## src/rtl/pixel_pkg.sv

```systemverilog
`default_nettype none
// ----------------------------------------------------------------------------
// pixel_pkg: shared defaults, state encoding and pad-mode constants
// Rev 1.0
// ----------------------------------------------------------------------------
package pixel_pkg;

  localparam int PIX_W_DEF = 5;
  localparam int K_DEF     = 3;

  localparam logic [1:0] ST_IDLE   = 2'd0;
  localparam logic [1:0] ST_FILL   = 2'd1;
  localparam logic [1:0] ST_STREAM = 2'd2;
  localparam logic [1:0] ST_FLUSH  = 2'd3;

  localparam logic PAD_ZERO = 1'b0;
  localparam logic PAD_REPL = 1'b1;

endpackage
`default_nettype wire

```

## src/rtl/window_shift_reg.sv

```systemverilog
`default_nettype none
// ----------------------------------------------------------------------------
// window_shift_reg: K-column window shift register with border-pad preload
// Rev 1.0
// ----------------------------------------------------------------------------
module window_shift_reg
  import pixel_pkg::*;
#(
  parameter int PIX_W = PIX_W_DEF,
  parameter int K     = K_DEF
) (
  input  logic                 clk,
  input  logic                 rst_n,
  input  logic                 preload_i,
  input  logic                 shift_i,
  input  logic                 mode_i,
  input  logic [K*PIX_W-1:0]   col_i,
  output logic [K*K*PIX_W-1:0] win_o
);

  localparam int COL_W = K*PIX_W;

  logic [K*COL_W-1:0] win_q, win_d;
  logic [COL_W-1:0]   pad_col;

  // Preload fills every older slot with the pad; slots beyond HALF are shifted
  // out before the window is ever declared valid.
  always_comb begin
    pad_col = (mode_i == PAD_REPL) ? col_i : '0;
    win_d   = win_q;
    if (preload_i) begin
      for (int c = 0; c < K-1; c++) begin
        win_d[c*COL_W +: COL_W] = pad_col;
      end
      win_d[(K-1)*COL_W +: COL_W] = col_i;
    end else if (shift_i) begin
      win_d = {col_i, win_q[K*COL_W-1:COL_W]};
    end
  end

  always_ff @(posedge clk or negedge rst_n) begin
    if (!rst_n) begin
      win_q <= '0;
    end else begin
      win_q <= win_d;
    end
  end

  assign win_o = win_q;

endmodule
`default_nettype wire

```

## src/rtl/pixel_window_buffer.sv

```systemverilog
`default_nettype none
// ----------------------------------------------------------------------------
// pixel_window_buffer: column-in, KxK-window-out stage with zero/replicate padding
// Rev 1.0
// ----------------------------------------------------------------------------
module pixel_window_buffer
  import pixel_pkg::*;
#(
  parameter int PIX_W = PIX_W_DEF,
  parameter int K     = K_DEF
) (
  input  logic                 clk,
  input  logic                 reset,
  input  logic                 mode,
  input  logic                 col_valid,
  output logic                 col_ready,
  input  logic [K*PIX_W-1:0]   col_data,
  input  logic                 load_end,
  output logic                 win_valid,
  input  logic                 win_ready,
  output logic [K*K*PIX_W-1:0] win_data,
  output logic                 line_done
);

  localparam int HALF    = (K-1)/2;
  localparam int COL_W   = K*PIX_W;
  localparam int FILL_W  = $clog2(K+1);
  localparam int FLUSH_W = $clog2(HALF+1);

  localparam logic [FILL_W-1:0]  FILL_FULL  = FILL_W'(K);
  localparam logic [FILL_W-1:0]  FILL_START = FILL_W'(HALF+1);
  localparam logic [FLUSH_W-1:0] FLUSH_LAST = FLUSH_W'(HALF);

  logic [1:0]         state_q, state_d;
  logic [FILL_W-1:0]  fill_cnt_q, fill_cnt_d;
  logic [FLUSH_W-1:0] flush_cnt_q, flush_cnt_d;
  logic               mode_q, mode_d;
  logic               win_valid_q, win_valid_d;
  logic               line_done_q, line_done_d;

  logic               out_free;
  logic               col_acc;
  logic               preload;
  logic               flush_shift;
  logic               shift;
  logic [COL_W-1:0]   newest_col;
  logic [COL_W-1:0]   shift_col;

  // During flush the newest slot is the last real column or a copy of it.
  assign newest_col = win_data[(K-1)*COL_W +: COL_W];

  always_comb begin
    out_free    = !win_valid_q || win_ready;
    col_ready   = reset && (state_q != ST_FLUSH) && out_free;
    col_acc     = col_valid && col_ready;
    preload     = col_acc && (state_q == ST_IDLE);
    flush_shift = (state_q == ST_FLUSH) && (flush_cnt_q != FLUSH_LAST) && out_free;
    shift       = (col_acc && (state_q != ST_IDLE)) || flush_shift;
    shift_col   = col_data;
    if (flush_shift) begin
      shift_col = (mode_q == PAD_ZERO) ? '0 : newest_col;
    end

    state_d     = state_q;
    fill_cnt_d  = fill_cnt_q;
    flush_cnt_d = flush_cnt_q;
    mode_d      = mode_q;
    win_valid_d = win_valid_q;
    line_done_d = 1'b0;

    if (preload) begin
      fill_cnt_d = FILL_START;
    end else if (shift && (fill_cnt_q != FILL_FULL)) begin
      fill_cnt_d = fill_cnt_q + 1'b1;
    end

    if (preload || shift) begin
      win_valid_d = (fill_cnt_d == FILL_FULL);
    end else if (win_ready) begin
      win_valid_d = 1'b0;
    end

    case (state_q)
      ST_IDLE: begin
        if (preload) begin
          mode_d      = mode;
          flush_cnt_d = '0;
          state_d     = load_end ? ST_FLUSH : ST_FILL;
        end
      end
      ST_FILL: begin
        if (col_acc) begin
          if (load_end) begin
            state_d = ST_FLUSH;
          end else if (fill_cnt_d == FILL_FULL) begin
            state_d = ST_STREAM;
          end
        end
      end
      ST_STREAM: begin
        if (col_acc && load_end) begin
          state_d = ST_FLUSH;
        end
      end
      default: begin
        if (flush_shift) begin
          flush_cnt_d = flush_cnt_q + 1'b1;
        end else if ((flush_cnt_q == FLUSH_LAST) && win_valid_q && win_ready) begin
          line_done_d = 1'b1;
          fill_cnt_d  = '0;
          flush_cnt_d = '0;
          state_d     = ST_IDLE;
        end
      end
    endcase
  end

  always_ff @(posedge clk or negedge reset) begin
    if (!reset) begin
      state_q     <= ST_IDLE;
      fill_cnt_q  <= '0;
      flush_cnt_q <= '0;
      mode_q      <= PAD_ZERO;
      win_valid_q <= 1'b0;
      line_done_q <= 1'b0;
    end else begin
      state_q     <= state_d;
      fill_cnt_q  <= fill_cnt_d;
      flush_cnt_q <= flush_cnt_d;
      mode_q      <= mode_d;
      win_valid_q <= win_valid_d;
      line_done_q <= line_done_d;
    end
  end

  window_shift_reg #(
    .PIX_W (PIX_W),
    .K     (K)
  ) u_window_shift_reg (
    .clk       (clk),
    .rst_n     (reset),
    .preload_i (preload),
    .shift_i   (shift),
    .mode_i    (mode),
    .col_i     (shift_col),
    .win_o     (win_data)
  );

  assign win_valid = win_valid_q;
  assign line_done = line_done_q;

endmodule
`default_nettype wire
```

## config.mk

```make
export PLATFORM = ihp-sg13g2
export DESIGN_NAME = pixel_window_buffer
export DESIGN_NICKNAME = d
export VERILOG_FILES = /design/src/rtl/pixel_pkg.sv /design/src/rtl/window_shift_reg.sv /design/src/rtl/pixel_window_buffer.sv
export SDC_FILE = /design/constraint.sdc
export NUM_CORES = 1
export LEC_CHECK = 0
export BUFFER_PORTS_ARGS = -buffer_cell sg13g2_buf_2
export CORE_MARGIN = 20
export CORE_UTILIZATION = 35
export DETAILED_ROUTE_END_ITERATION = 16
export GPL_TIMING_DRIVEN = 0
export HOLD_SLACK_MARGIN = 0.15
export PLACE_DENSITY = 0.69
export SYNTH_ARGS = -nofsm -noshare
export SYNTH_HDL_FRONTEND = slang
export SYNTH_SLANG_ARGS = --single-unit
```

## constraint.sdc

```tcl
create_clock -name clk -period 1.3 [get_ports clk]
set_clock_uncertainty 0.1 [all_clocks]
set_input_delay 0.065 -clock clk [delete_from_list [all_inputs] [get_ports clk]]
set_output_delay 0.065 -clock clk [all_outputs]
set_load 0.01 [all_outputs]
```

==> results_dict.tcl, run 1 <==
set metrics [dict create \
    layout.area.seq_mm2 0.00260 \
    drt_iter0_markers 140 \
    route.detailed.vias_per_inst 5.90 \
    clock-root-buffer "sg13g2_buf_4" \
    antennaDiodeCount 0 \
    fmax_mhz 812 \
    maxUsedRoutingLayer "Metal4" \
    ir_worst_vdd_mv 11.7 \
    global_route.usage.total_pct 6.41 \
    maxSlewViolCount 0 \
    dr.pass1.iters 4 \
    clk_pin_slew_worst_paths_ns 0.05 \
    postSynthCellCount 226 \
    cts_made_buffers 9 \
    cap_violations 0 \
    wl_metal2_um 5530 \
    tritoncts "done" \
    synth-xor-area-share_pct 0 \
    synth_ff_type "sg13g2_dfrbpq_1" \
    grt_pass1_wl_um 15500 \
    setup_total_negative_slack_ns 0 \
    relSlewSlack_pct 90.8 \
    ys_seq_area_share_pct 60.9 \
    fanout_violations 0 \
    required_worst_endpoint_ns 1.31 \
    buffer_ports.inserted 68 \
    finish.utilization_pct 49.0 \
    routed_wl_um 10400 \
    hold_end "state_q[1]" \
    synth_largest_area_cell "sg13g2_dfrbpq_1" \
    synth_mux_area_share_pct 0.426 \
    syn2layout_area_growth_pct 33.7 \
    final_weighted_congestion_of_routability_driven_global_placement 0.508 \
    die_height_um 150 \
    io-pin-count 69 \
    synthDominantCellAreaShare_pct 60.9 \
    combinational_family_with_the_most_area_after_synthesis "compound AO/OA/AOI/OAI gates" \
    crit_path_max_fanout 8 \
    post_drt_wl_per_cell_um 29.3 \
    post_synth_instance_area_mm2 0.00426 \
    drive_above_1_share_pct 30.7 \
    via_count 2094 \
    finalPower_mw 6.20 \
    hold_class "input port to flip-flop" \
    holdPathStages 6 \
    post_synth_num_cell_types 25 \
    metal3_length_um 4720 \
    slew_at_the_pin_with_the_worst_max_slew_slack_ns 0.231 \
    std_cell_rows 28 \
    grt_antenna_before_repair 0 \
    worst-r2r-setup-slack_ns 0.07 \
    detail_route.drc_violations 0 \
    fin_hold_ws_ns 0.166 \
    largest_net_degree_at_the_start_of_global_routing 9 \
    worstSkewPairLatency_ns 0.24 \
    route.metal4.wl_um 138 \
    multi_input_area_mm2 0.00122 \
    num-nets-final 375 \
    synth.ff_latch_count 53 \
    mappedNetlistNets 247 \
    netlist_top_cells_area "sg13g2_dfrbpq_1 61%, sg13g2_a221oi_1 11%, sg13g2_inv_1 6.1%" \
    yosysMostFrequentCell "sg13g2_dfrbpq_1" \
    arrival_time_of_the_worst_setup_path_ns 1.24 \
    worstHoldStart "reset" \
    tritoncts_num_sinks 53 \
    timing_worst_setup_path_type "flip-flop to flip-flop" \
    synthTopCellsByCount "53 x sg13g2_dfrbpq_1, 48 x sg13g2_inv_1, 32 x sg13g2_a221oi_1" \
    start_kind "flip-flop" \
    outcome "complete, no violations" \
    crit-reg2reg-capture "u_window_shift_reg.win_o[16]" \
    worst_setup_path_end_kind "flip-flop" \
    dp_hpwl_um 7670 \
    antenna_violating_nets_post_route 0 \
    critical_path.reg2reg.startpoint "win_valid" \
    tap_cells 0 \
    layout.filler_cells 692 \
    worst_r2r_path_depth 7 \
    core-area_mm2 0.0116 \
    global_route.overflow_total 0 \
    yosys_warnings 1 \
    h-tree-depth 3 \
    finalCritPeriodShare_pct 94.8 \
    synth_compound_area_share_pct 19.2 \
    max-clock-path-buffers 2 \
    grt_pass1_vias 2265 \
    initial_utilization_pct 36.7 \
    hold_violations 0 \
    synthSimpleGateAreaFrac_pct 8.34 \
    syn_avg_cell_area_um2 18.9 \
    die-area_mm2 0.0226 \
    cellPowerDensity_mw_per_mm2 1090 \
    die_width_um 150 \
    setup-violations-final 0 \
    leakagePower_nw 407 \
    period_needed_ns 1.23 \
]
-- power by group --
group	internal (mW)	switching (mW)	total (mW)
sequential	3.22	0.236	3.46
clock	0.263	0.359	0.621
combinational	1.05	1.08	2.13
-- per-layer routing --
metal | up-vias | GRT usage (%)
Metal5 | - | 0
Metal1 | 1084 | -
Metal4 | 0 | 0
Metal3 | 24 | 10.7
Metal2 | 986 | 15.5
-- kinds of logic (layout without fill, tap and decap cells) --
| kind of cell | Yosys count | after routing |
|---|---|---|
| AOI/OAI and AO/OA | 70 | 70 |
| buffers and inverters | 61 | 190 |
| and+or+nand+nor | 41 | 41 |
| muxes | 1 | 1 |
| DFF | 53 | 53 |
-- cell type report --
class	instances	share of cell area [%]
clock buffer	9	2.29
timing repair buffer	117	21.9
inverter	48	4.58
multi-input combinational	112	21.4
clock inverter	3	0.287
buffer	13	3.95
sequential	53	45.6
-- worst max-delay path by stage --
stage,from,slack [ns],endpoint,cells after the start
floorplan,win_valid,0.24,u_window_shift_reg.win_o[15],5
detailed placement,reset,-0.55,u_window_shift_reg.win_o[25],11
global placement,reset,-0.49,u_window_shift_reg.win_o[39],7
CTS,state_q[0],0.02,u_window_shift_reg.win_o[19],7
finish,win_valid,0.07,u_window_shift_reg.win_o[16],7
global route,flush_cnt_q,-0.04,u_window_shift_reg.win_o[42],8
-- what timing repair did --
| action | CTS | global route |
|---|---|---|
| gates resized for setup | 15 | 14 |
| setup buffers | 3 | 5 |
| hold endpoints to repair | 61 | 0 |
| pin swaps | 3 | 3 |
| hold buffers | 23 | 0 |
| setup endpoints to repair | 38 | 38 |
-- sequential cells by signal (all words and copies together), names as in the netlist --
register,flops
line_done,1
win_valid,1
mode_q,1
u_window_shift_reg.win_o,45
flush_cnt_q,1
state_q,2
fill_cnt_q,2
-- per-stage QoR --
stage	setup slack [ns]	cell area (um^2)	cells
after floorplan	0.236	4260	226
after global placement	-0.485	4880	294
after detailed placement	-0.549	5030	314
after CTS	0.0237	5600	350
after global routing	-0.0362	5700	355
final	0.0681	5700	355
-- worst max-delay path, cell delays in order, from the launching register on --
cell and delay, ns:
sg13g2_dfrbpq_1 0.21, sg13g2_nand2b_2 0.07, sg13g2_nand4_1 0.13, sg13g2_buf_2 0.12, sg13g2_a21oi_2 0.15, sg13g2_buf_8 0.13
sg13g2_buf_4 0.13, sg13g2_a221oi_1 0.08
-- cells in the final DEF (no fill, tap or decap) --
master and instances:
sg13g2_a21o_1 1, sg13g2_dlygate4sd3_1 22, sg13g2_inv_1 51, sg13g2_nor2b_2 1, sg13g2_nor2_1 8, sg13g2_nand2_2 1
sg13g2_nand2b_1 2, sg13g2_nor4_2 1, sg13g2_nand2_1 17, sg13g2_nand2b_2 1, sg13g2_dlygate4sd2_1 1, sg13g2_and3_1 2
sg13g2_buf_8 3, sg13g2_nor3_1 1, sg13g2_and2_1 1, sg13g2_a21oi_2 3, sg13g2_a21oi_1 14, sg13g2_buf_16 1
sg13g2_nand4_1 2, sg13g2_dfrbpq_1 51, sg13g2_dfrbpq_2 2, sg13g2_buf_4 24, sg13g2_buf_2 70, sg13g2_nor2_2 1
sg13g2_nand3_1 2, sg13g2_buf_1 18, sg13g2_nor3_2 1, sg13g2_mux2_1 1, sg13g2_o21ai_1 20, sg13g2_a221oi_1 32
(Power assumes the default switching activity.)
==> run 2: changes to the inputs <==
--- a/config.mk
+++ b/config.mk
@@ -6,6 +6,7 @@
 export NUM_CORES = 1
 export LEC_CHECK = 0
 export BUFFER_PORTS_ARGS = -buffer_cell sg13g2_buf_2
+export CORE_ASPECT_RATIO = 1.5
 export CORE_MARGIN = 20
 export CORE_UTILIZATION = 35
 export DETAILED_ROUTE_END_ITERATION = 16
==> run 2 against run 1 <==
  * Critical path type unchanged
  * Maximum frequency up 0.40%
  * Sequential share of layout area is 0.19 points lower
  * Critical path depth grew 1
  * Via count up 4.0%
  * Hold slack improved by 0.0094 ns
  * Final area grew 0.48%
==> results_dict.tcl, run 2 (same netlist as run 1, synthesis figures left out) <==
set metrics [dict create \
    fmax_mhz 815 \
    grt_use_metal2_pct 19.2 \
    largest_net_degree_at_the_start_of_global_routing 9 \
    critical_path.cell_chain "nand2b_2 -> nand4_1 -> buf_2 -> o21ai_1 -> buf_4 -> buf_16 -> buf_4 -> o21ai_1" \
    h-tree-depth 3 \
    period_needed_ns 1.23 \
    via_count 2178 \
    worst_setup_path_end_kind "flip-flop" \
    worst-r2r-setup-slack_ns 0.07 \
    finalPower_mw 6.24 \
    grt-busiest-layer "Metal2" \
    multi_input_area_mm2 0.00121 \
    cellPowerDensity_mw_per_mm2 1090 \
    leakagePower_nw 420 \
    global_route.usage.total_pct 6.34 \
    required_worst_endpoint_ns 1.32 \
    buffer_ports.inserted 68 \
    outcome "complete, no violations" \
    fanout_violations 0 \
    dp_hpwl_um 7930 \
    p_clk_share_pct 9.8 \
    layout.area.seq_mm2 0.00260 \
    io-pin-count 69 \
    netSwitchingFraction_pct 27.0 \
    maxSlewViolCount 0 \
    use_metal4_pct 0.0627 \
    final_weighted_congestion_of_routability_driven_global_placement 0.526 \
    clock-root-buffer "sg13g2_buf_4" \
    combinationalPowerShare_pct 34.3 \
    ir_worst_vdd_mv 7.94 \
    antennaDiodeCount 0 \
    global_route.overflow_total 0 \
    core-area_mm2 0.0119 \
    tritoncts_num_sinks 53 \
    slowest_delay_ns 0.21 \
    cap_violations 0 \
    use_metal3_pct 7.73 \
    grt_pass1_wl_um 15700 \
    post_drt_wl_per_cell_um 29.0 \
    setup-violations-final 0 \
    hold_class "input port to async pin" \
    crit-reg2reg-capture "u_window_shift_reg.win_o[36]" \
    route.detailed.vias_per_inst 6.05 \
    commonest_cells_after_routing_fill_and_taps_aside "72 x sg13g2_buf_2, 51 x sg13g2_inv_1, 50 x sg13g2_dfrbpq_1" \
    cp_slowest_cell "sg13g2_dfrbpq_2" \
    start_kind "flip-flop" \
    std_cell_rows 35 \
    crit_path_max_fanout 8 \
    slew_at_the_pin_with_the_worst_max_slew_slack_ns 0.231 \
    grt_pass1_vias 2252 \
    initial_utilization_pct 35.9 \
    worst_r2r_path_depth 8 \
    cts_made_buffers 9 \
    final_cell_area_mm2 0.00573 \
    worstSkewPairLatency_ns 0.23 \
    final_common_cell "sg13g2_buf_2" \
    finalCritPeriodShare_pct 94.4 \
    fin_hold_ws_ns 0.175 \
    detail_route.drc_violations 0 \
    routed_wl_um 10400 \
    antenna_violating_nets_post_route 0 \
    seq_power_share_pct 55.8 \
    grt_antenna_before_repair 0 \
    dr.pass1.iters 5 \
    clk_pin_slew_worst_paths_ns 0.05 \
    finish.utilization_pct 48.2 \
    timing_worst_setup_path_type "flip-flop to flip-flop" \
    hold_violations 0 \
    max-clock-path-buffers 2 \
    post_place_cell_area_mm2 0.00503 \
    relSlewSlack_pct 90.8 \
    tritoncts "done" \
    tap_cells 0 \
    critical_path.reg2reg.startpoint "win_valid" \
    internal_power_mw 4.56 \
    arrival_time_of_the_worst_setup_path_ns 1.24 \
    num-nets-final 380 \
    largest_register_ff_count 45 \
    die_height_um 175 \
    die-area_mm2 0.0228 \
    drt_iter0_markers 148 \
    total_switching_power_mw 1.69 \
    die_width_um 130 \
    syn2layout_area_growth_pct 34.3 \
    layout.filler_cells 706 \
    drive_above_1_share_pct 30.6 \
]
run 2: worst max-delay path, delay by kind of cell (launching register included):
kind,cells,cell delay [ns]
AO/OA/AOI/OAI,2,0.16
flip-flops,1,0.21
AND/OR/NAND/NOR,2,0.18
buffers and inverters,4,0.45
run 2: area by class of cell:
type | count | area share, %
buffer | 13 | 3.83
clock buffer | 9 | 2.28
clock inverter | 3 | 0.285
inverter | 48 | 4.56
multi-input combinational | 112 | 21.1
sequential | 53 | 45.4
timing repair buffer | 122 | 22.5
run 2: worst max-delay path by stage:
stage               startpoint                           end
finish               win_valid  u_window_shift_reg.win_o[36]
global route        state_q[1]  u_window_shift_reg.win_o[21]
CTS                 state_q[0]  u_window_shift_reg.win_o[14]
detailed placement       reset  u_window_shift_reg.win_o[17]
global placement         reset  u_window_shift_reg.win_o[37]
floorplan            win_valid  u_window_shift_reg.win_o[15]
run 2: power groups by stage:
stage	Sequential (mW)	Clock, mW	Combinational (mW)
after global placement	3.49	0	1.86
after CTS	3.48	0.616	2.08
after global routing	3.54	0.675	2.33
after floorplan	3.60	0	0.923
after detailed placement	3.51	0	1.95
final	3.49	0.614	2.14
run 2: metrics by stage:
| step | std cells | worst slack [ns] | TNS (ns) |
|---|---|---|---|
| floorplan | 226 | 0.236 | 0 |
| global placement | 294 | -0.498 | -20.94 |
| detailed placement | 314 | -0.374 | -12.30 |
| CTS | 353 | 0.00323 | 0 |
| global route | 360 | -0.00240 | -0.00240 |
| finish | 360 | 0.0731 | 0 |
run 2: repair_timing:
action	in CTS	in global routing
gates resized for setup	15	14
hold endpoints to repair	52	3
gates cloned	0	0
hold buffers	23	1
setup buffers	4	7
setup endpoints to repair	33	36
pin swaps	3	5
run 2: per-layer routing:
layer   share of wire [%]  routed length, um  vias to the layer above
Metal1                  -                  -                     1093
Metal2                 60               6300                     1030
Metal3                 36               3740                       55
Metal4                3.9                408                        0
Metal5                  0                  0                        -
==> run 3: changes to the inputs <==
--- a/config.mk
+++ b/config.mk
@@ -5,6 +5,7 @@
 export SDC_FILE = /design/constraint.sdc
 export NUM_CORES = 1
 export LEC_CHECK = 0
+export ABC_AREA = 1
 export BUFFER_PORTS_ARGS = -buffer_cell sg13g2_buf_2
 export CORE_ASPECT_RATIO = 1.5
 export CORE_MARGIN = 20
@@ -12,7 +13,7 @@
 export DETAILED_ROUTE_END_ITERATION = 16
 export GPL_TIMING_DRIVEN = 0
 export HOLD_SLACK_MARGIN = 0.15
-export PLACE_DENSITY = 0.69
+export PLACE_DENSITY = 0.68
 export SYNTH_ARGS = -nofsm -noshare
 export SYNTH_HDL_FRONTEND = slang
 export SYNTH_SLANG_ARGS = --single-unit
==> run 3 against run 2 <==
  * The run now ends with negative setup slack unresolved
  * Largest cell class unchanged
  * First-iteration DRC count rose by 51%
  * Final area rose by 15%
  * Sequential share of layout area down 6.1 points
  * Wire length is 18% higher
  * Utilization grew 3.6 points
  * Register-to-register slack worse by 0.08 ns
  * Power grew 10%
  * Synthesized cell count grew 33%
==> results_dict.tcl, run 3 <==
set metrics [dict create \
    ys_seq_area_share_pct 56.1 \
    period_needed_ns 1.31 \
    synth.ff_latch_count 53 \
    wl_metal2_um 7160 \
    largest_register_ff_count 45 \
    final_common_cell "sg13g2_buf_2" \
    crit_path_max_fanout 8 \
    die_width_um 134 \
    die_height_um 181 \
    leakagePower_nw 431 \
    tritoncts "done" \
    drt_iter0_markers 223 \
    timing_worst_setup_path_type "flip-flop to flip-flop" \
    clk_pin_slew_worst_paths_ns 0.05 \
    std_cell_rows 36 \
    initial_utilization_pct 36.3 \
    post_layout_nonfiller_instances 450 \
    die-area_mm2 0.0242 \
    final_weighted_congestion_of_routability_driven_global_placement 0.488 \
    synthDominantCellAreaShare_pct 56.1 \
    global_route.usage.total_pct 6.84 \
    maxSlewViolCount 0 \
    grt_setup_unrepaired "yes" \
    core-area_mm2 0.0127 \
    route.detailed.vias_per_inst 6.08 \
    route.metal4.wl_um 835 \
    max-clock-path-buffers 2 \
    cellPowerDensity_mw_per_mm2 1040 \
    fin_hold_ws_ns 0.190 \
    commonest_cells_after_routing_fill_and_taps_aside "78 x sg13g2_buf_2, 51 x sg13g2_dfrbpq_1, 44 x sg13g2_a21oi_1" \
    synth_ff_type "sg13g2_dfrbpq_1" \
    num-nets-final 470 \
    mappedNetlistNets 321 \
    clock-root-buffer "sg13g2_buf_4" \
    worst_setup_path_end_kind "flip-flop" \
    antenna_violating_nets_post_route 0 \
    slew_at_the_pin_with_the_worst_max_slew_slack_ns 0.258 \
    required_worst_endpoint_ns 1.30 \
    synthTopCellsByCount "62 x sg13g2_a21oi_1, 53 x sg13g2_dfrbpq_1, 40 x sg13g2_nand2_1" \
    cts_made_buffers 9 \
    syn_avg_cell_area_um2 15.4 \
    io-pin-count 69 \
    metal3_length_um 4360 \
    grt_pass1_vias 2627 \
    tritoncts_num_sinks 53 \
    post_drt_wl_per_cell_um 27.4 \
    cap_violations 0 \
    synth_largest_area_cell "sg13g2_dfrbpq_1" \
    final_cell_area_mm2 0.00660 \
    h-tree-depth 3 \
    global_route.overflow_total 0 \
    post_place_cell_area_mm2 0.00543 \
    grt_antenna_before_repair 0 \
    routed_wl_um 12400 \
    dp_hpwl_um 9340 \
    detail_route.drc_violations 0 \
    layout.filler_cells 721 \
    postLayoutSetupSlackWorst_ns -0.00969 \
    drive_above_1_share_pct 36.9 \
    largest_net_degree_at_the_start_of_global_routing 9 \
    buffer_ports.inserted 68 \
    yosysMostFrequentCell "sg13g2_a21oi_1" \
    antennaDiodeCount 0 \
    outcome "finished, violations left" \
    via_count 2738 \
    worstSkewPairLatency_ns 0.24 \
    syn2layout_area_growth_pct 42.7 \
    dr.pass1.iters 4 \
    yosys_warnings 1 \
    relSlewSlack_pct 89.7 \
    setup-violations-final 2 \
    start_kind "flip-flop" \
    fmax_mhz 764 \
    post-place-cells 393 \
    arrival_time_of_the_worst_setup_path_ns 1.31 \
    post_synth_instance_area_mm2 0.00463 \
    hold_class "input port to async pin" \
    setup_total_negative_slack_ns -0.0148 \
    post_synth_num_cell_types 17 \
    tap_cells 0 \
    hold_violations 0 \
    finalCritPeriodShare_pct 101 \
    violated_checks "negative setup slack" \
    postSynthCellCount 300 \
    netlist_top_cells_area "sg13g2_dfrbpq_1 56%, sg13g2_a21oi_1 12%, sg13g2_o21ai_1 6.5%" \
    ir_worst_vdd_mv 16.0 \
    fanout_violations 0 \
    grt_pass1_wl_um 18100 \
]
-- run 3: repair_timing --
item / CTS / global route
setup buffers: 14 / 9
endpoints found under the setup margin: 51 / 52
pin swaps: 7 / 15
gates resized for setup: 44 / 56
hold buffers: 22 / 1
endpoints found under the hold margin: 63 / 3
-- run 3: where the power goes --
part	switching [mW]	internal (mW)	total (mW)
logic	1.45	1.19	2.64
clock network	0.352	0.262	0.614
registers	0.374	3.25	3.62
total	2.18	4.70	6.88
-- run 3: worst paths after layout --
kind | from | end | slack [ns] | depth (start not counted)
max | state_q[0] | u_window_shift_reg.win_o[16] | -0.01 | 11
min | reset | u_window_shift_reg.win_o[42] | 0.19 | 2
max reg2reg | state_q[0] | u_window_shift_reg.win_o[16] | -0.01 | 11
min reg2reg | u_window_shift_reg.win_o[10] | u_window_shift_reg.win_o[10] | 0.19 | 2
max in group asynchronous | reset | u_window_shift_reg.win_o[7] | 0.09 | 5
min in group clk | u_window_shift_reg.win_o[10] | u_window_shift_reg.win_o[10] | 0.19 | 2
-- run 3: logic make-up after synthesis --
family / after synthesis / share of synthesized area [%]
compound gates: 96 / 18.9
flops: 53 / 56.1
buf+inv: 45 / 6.24
simple gates: 106 / 18.7
-- run 3: stage by stage --
stage | total power, mW | setup WS, ns | utilization [%]
floorplan | 4.70 | 0.0780 | -
global placement | 5.58 | -0.724 | 41.2
detailed placement | 5.76 | -0.818 | 42.6
CTS | 6.58 | -0.00758 | 48.6
global route | 7.26 | -0.0907 | 51.8
finish | 6.88 | -0.00969 | 51.8
-- run 3: per-layer routing --
layer	track usage (%)	share of wire, %
Metal2	20.0	58
Metal3	8.67	35
Metal4	0	6.8
Metal5	0	0
-- run 3: area by class of cell --
cell class | count | area, um^2 | area share [%]
Buffer | 18 | 189 | 2.86
Clock buffer | 9 | 131 | 1.98
Clock inverter | 3 | 16.3 | 0.247
Inverter | 27 | 160 | 2.42
Multi-Input combinational cell | 202 | 1960 | 29.6
Sequential cell | 53 | 2600 | 39.4
Timing Repair Buffer | 138 | 1550 | 23.5
-- run 3: critical path: stages (launching register included) --
cell             delay, ns
sg13g2_dfrbpq_2       0.22
sg13g2_nand2_2        0.08
sg13g2_inv_4          0.03
sg13g2_nand3_1        0.07
sg13g2_buf_4          0.11
sg13g2_buf_8          0.09
sg13g2_buf_16         0.08
sg13g2_nor3_2         0.10
sg13g2_a21oi_2        0.06
sg13g2_nor2_2         0.09
sg13g2_a21oi_2        0.04
sg13g2_o21ai_1        0.10
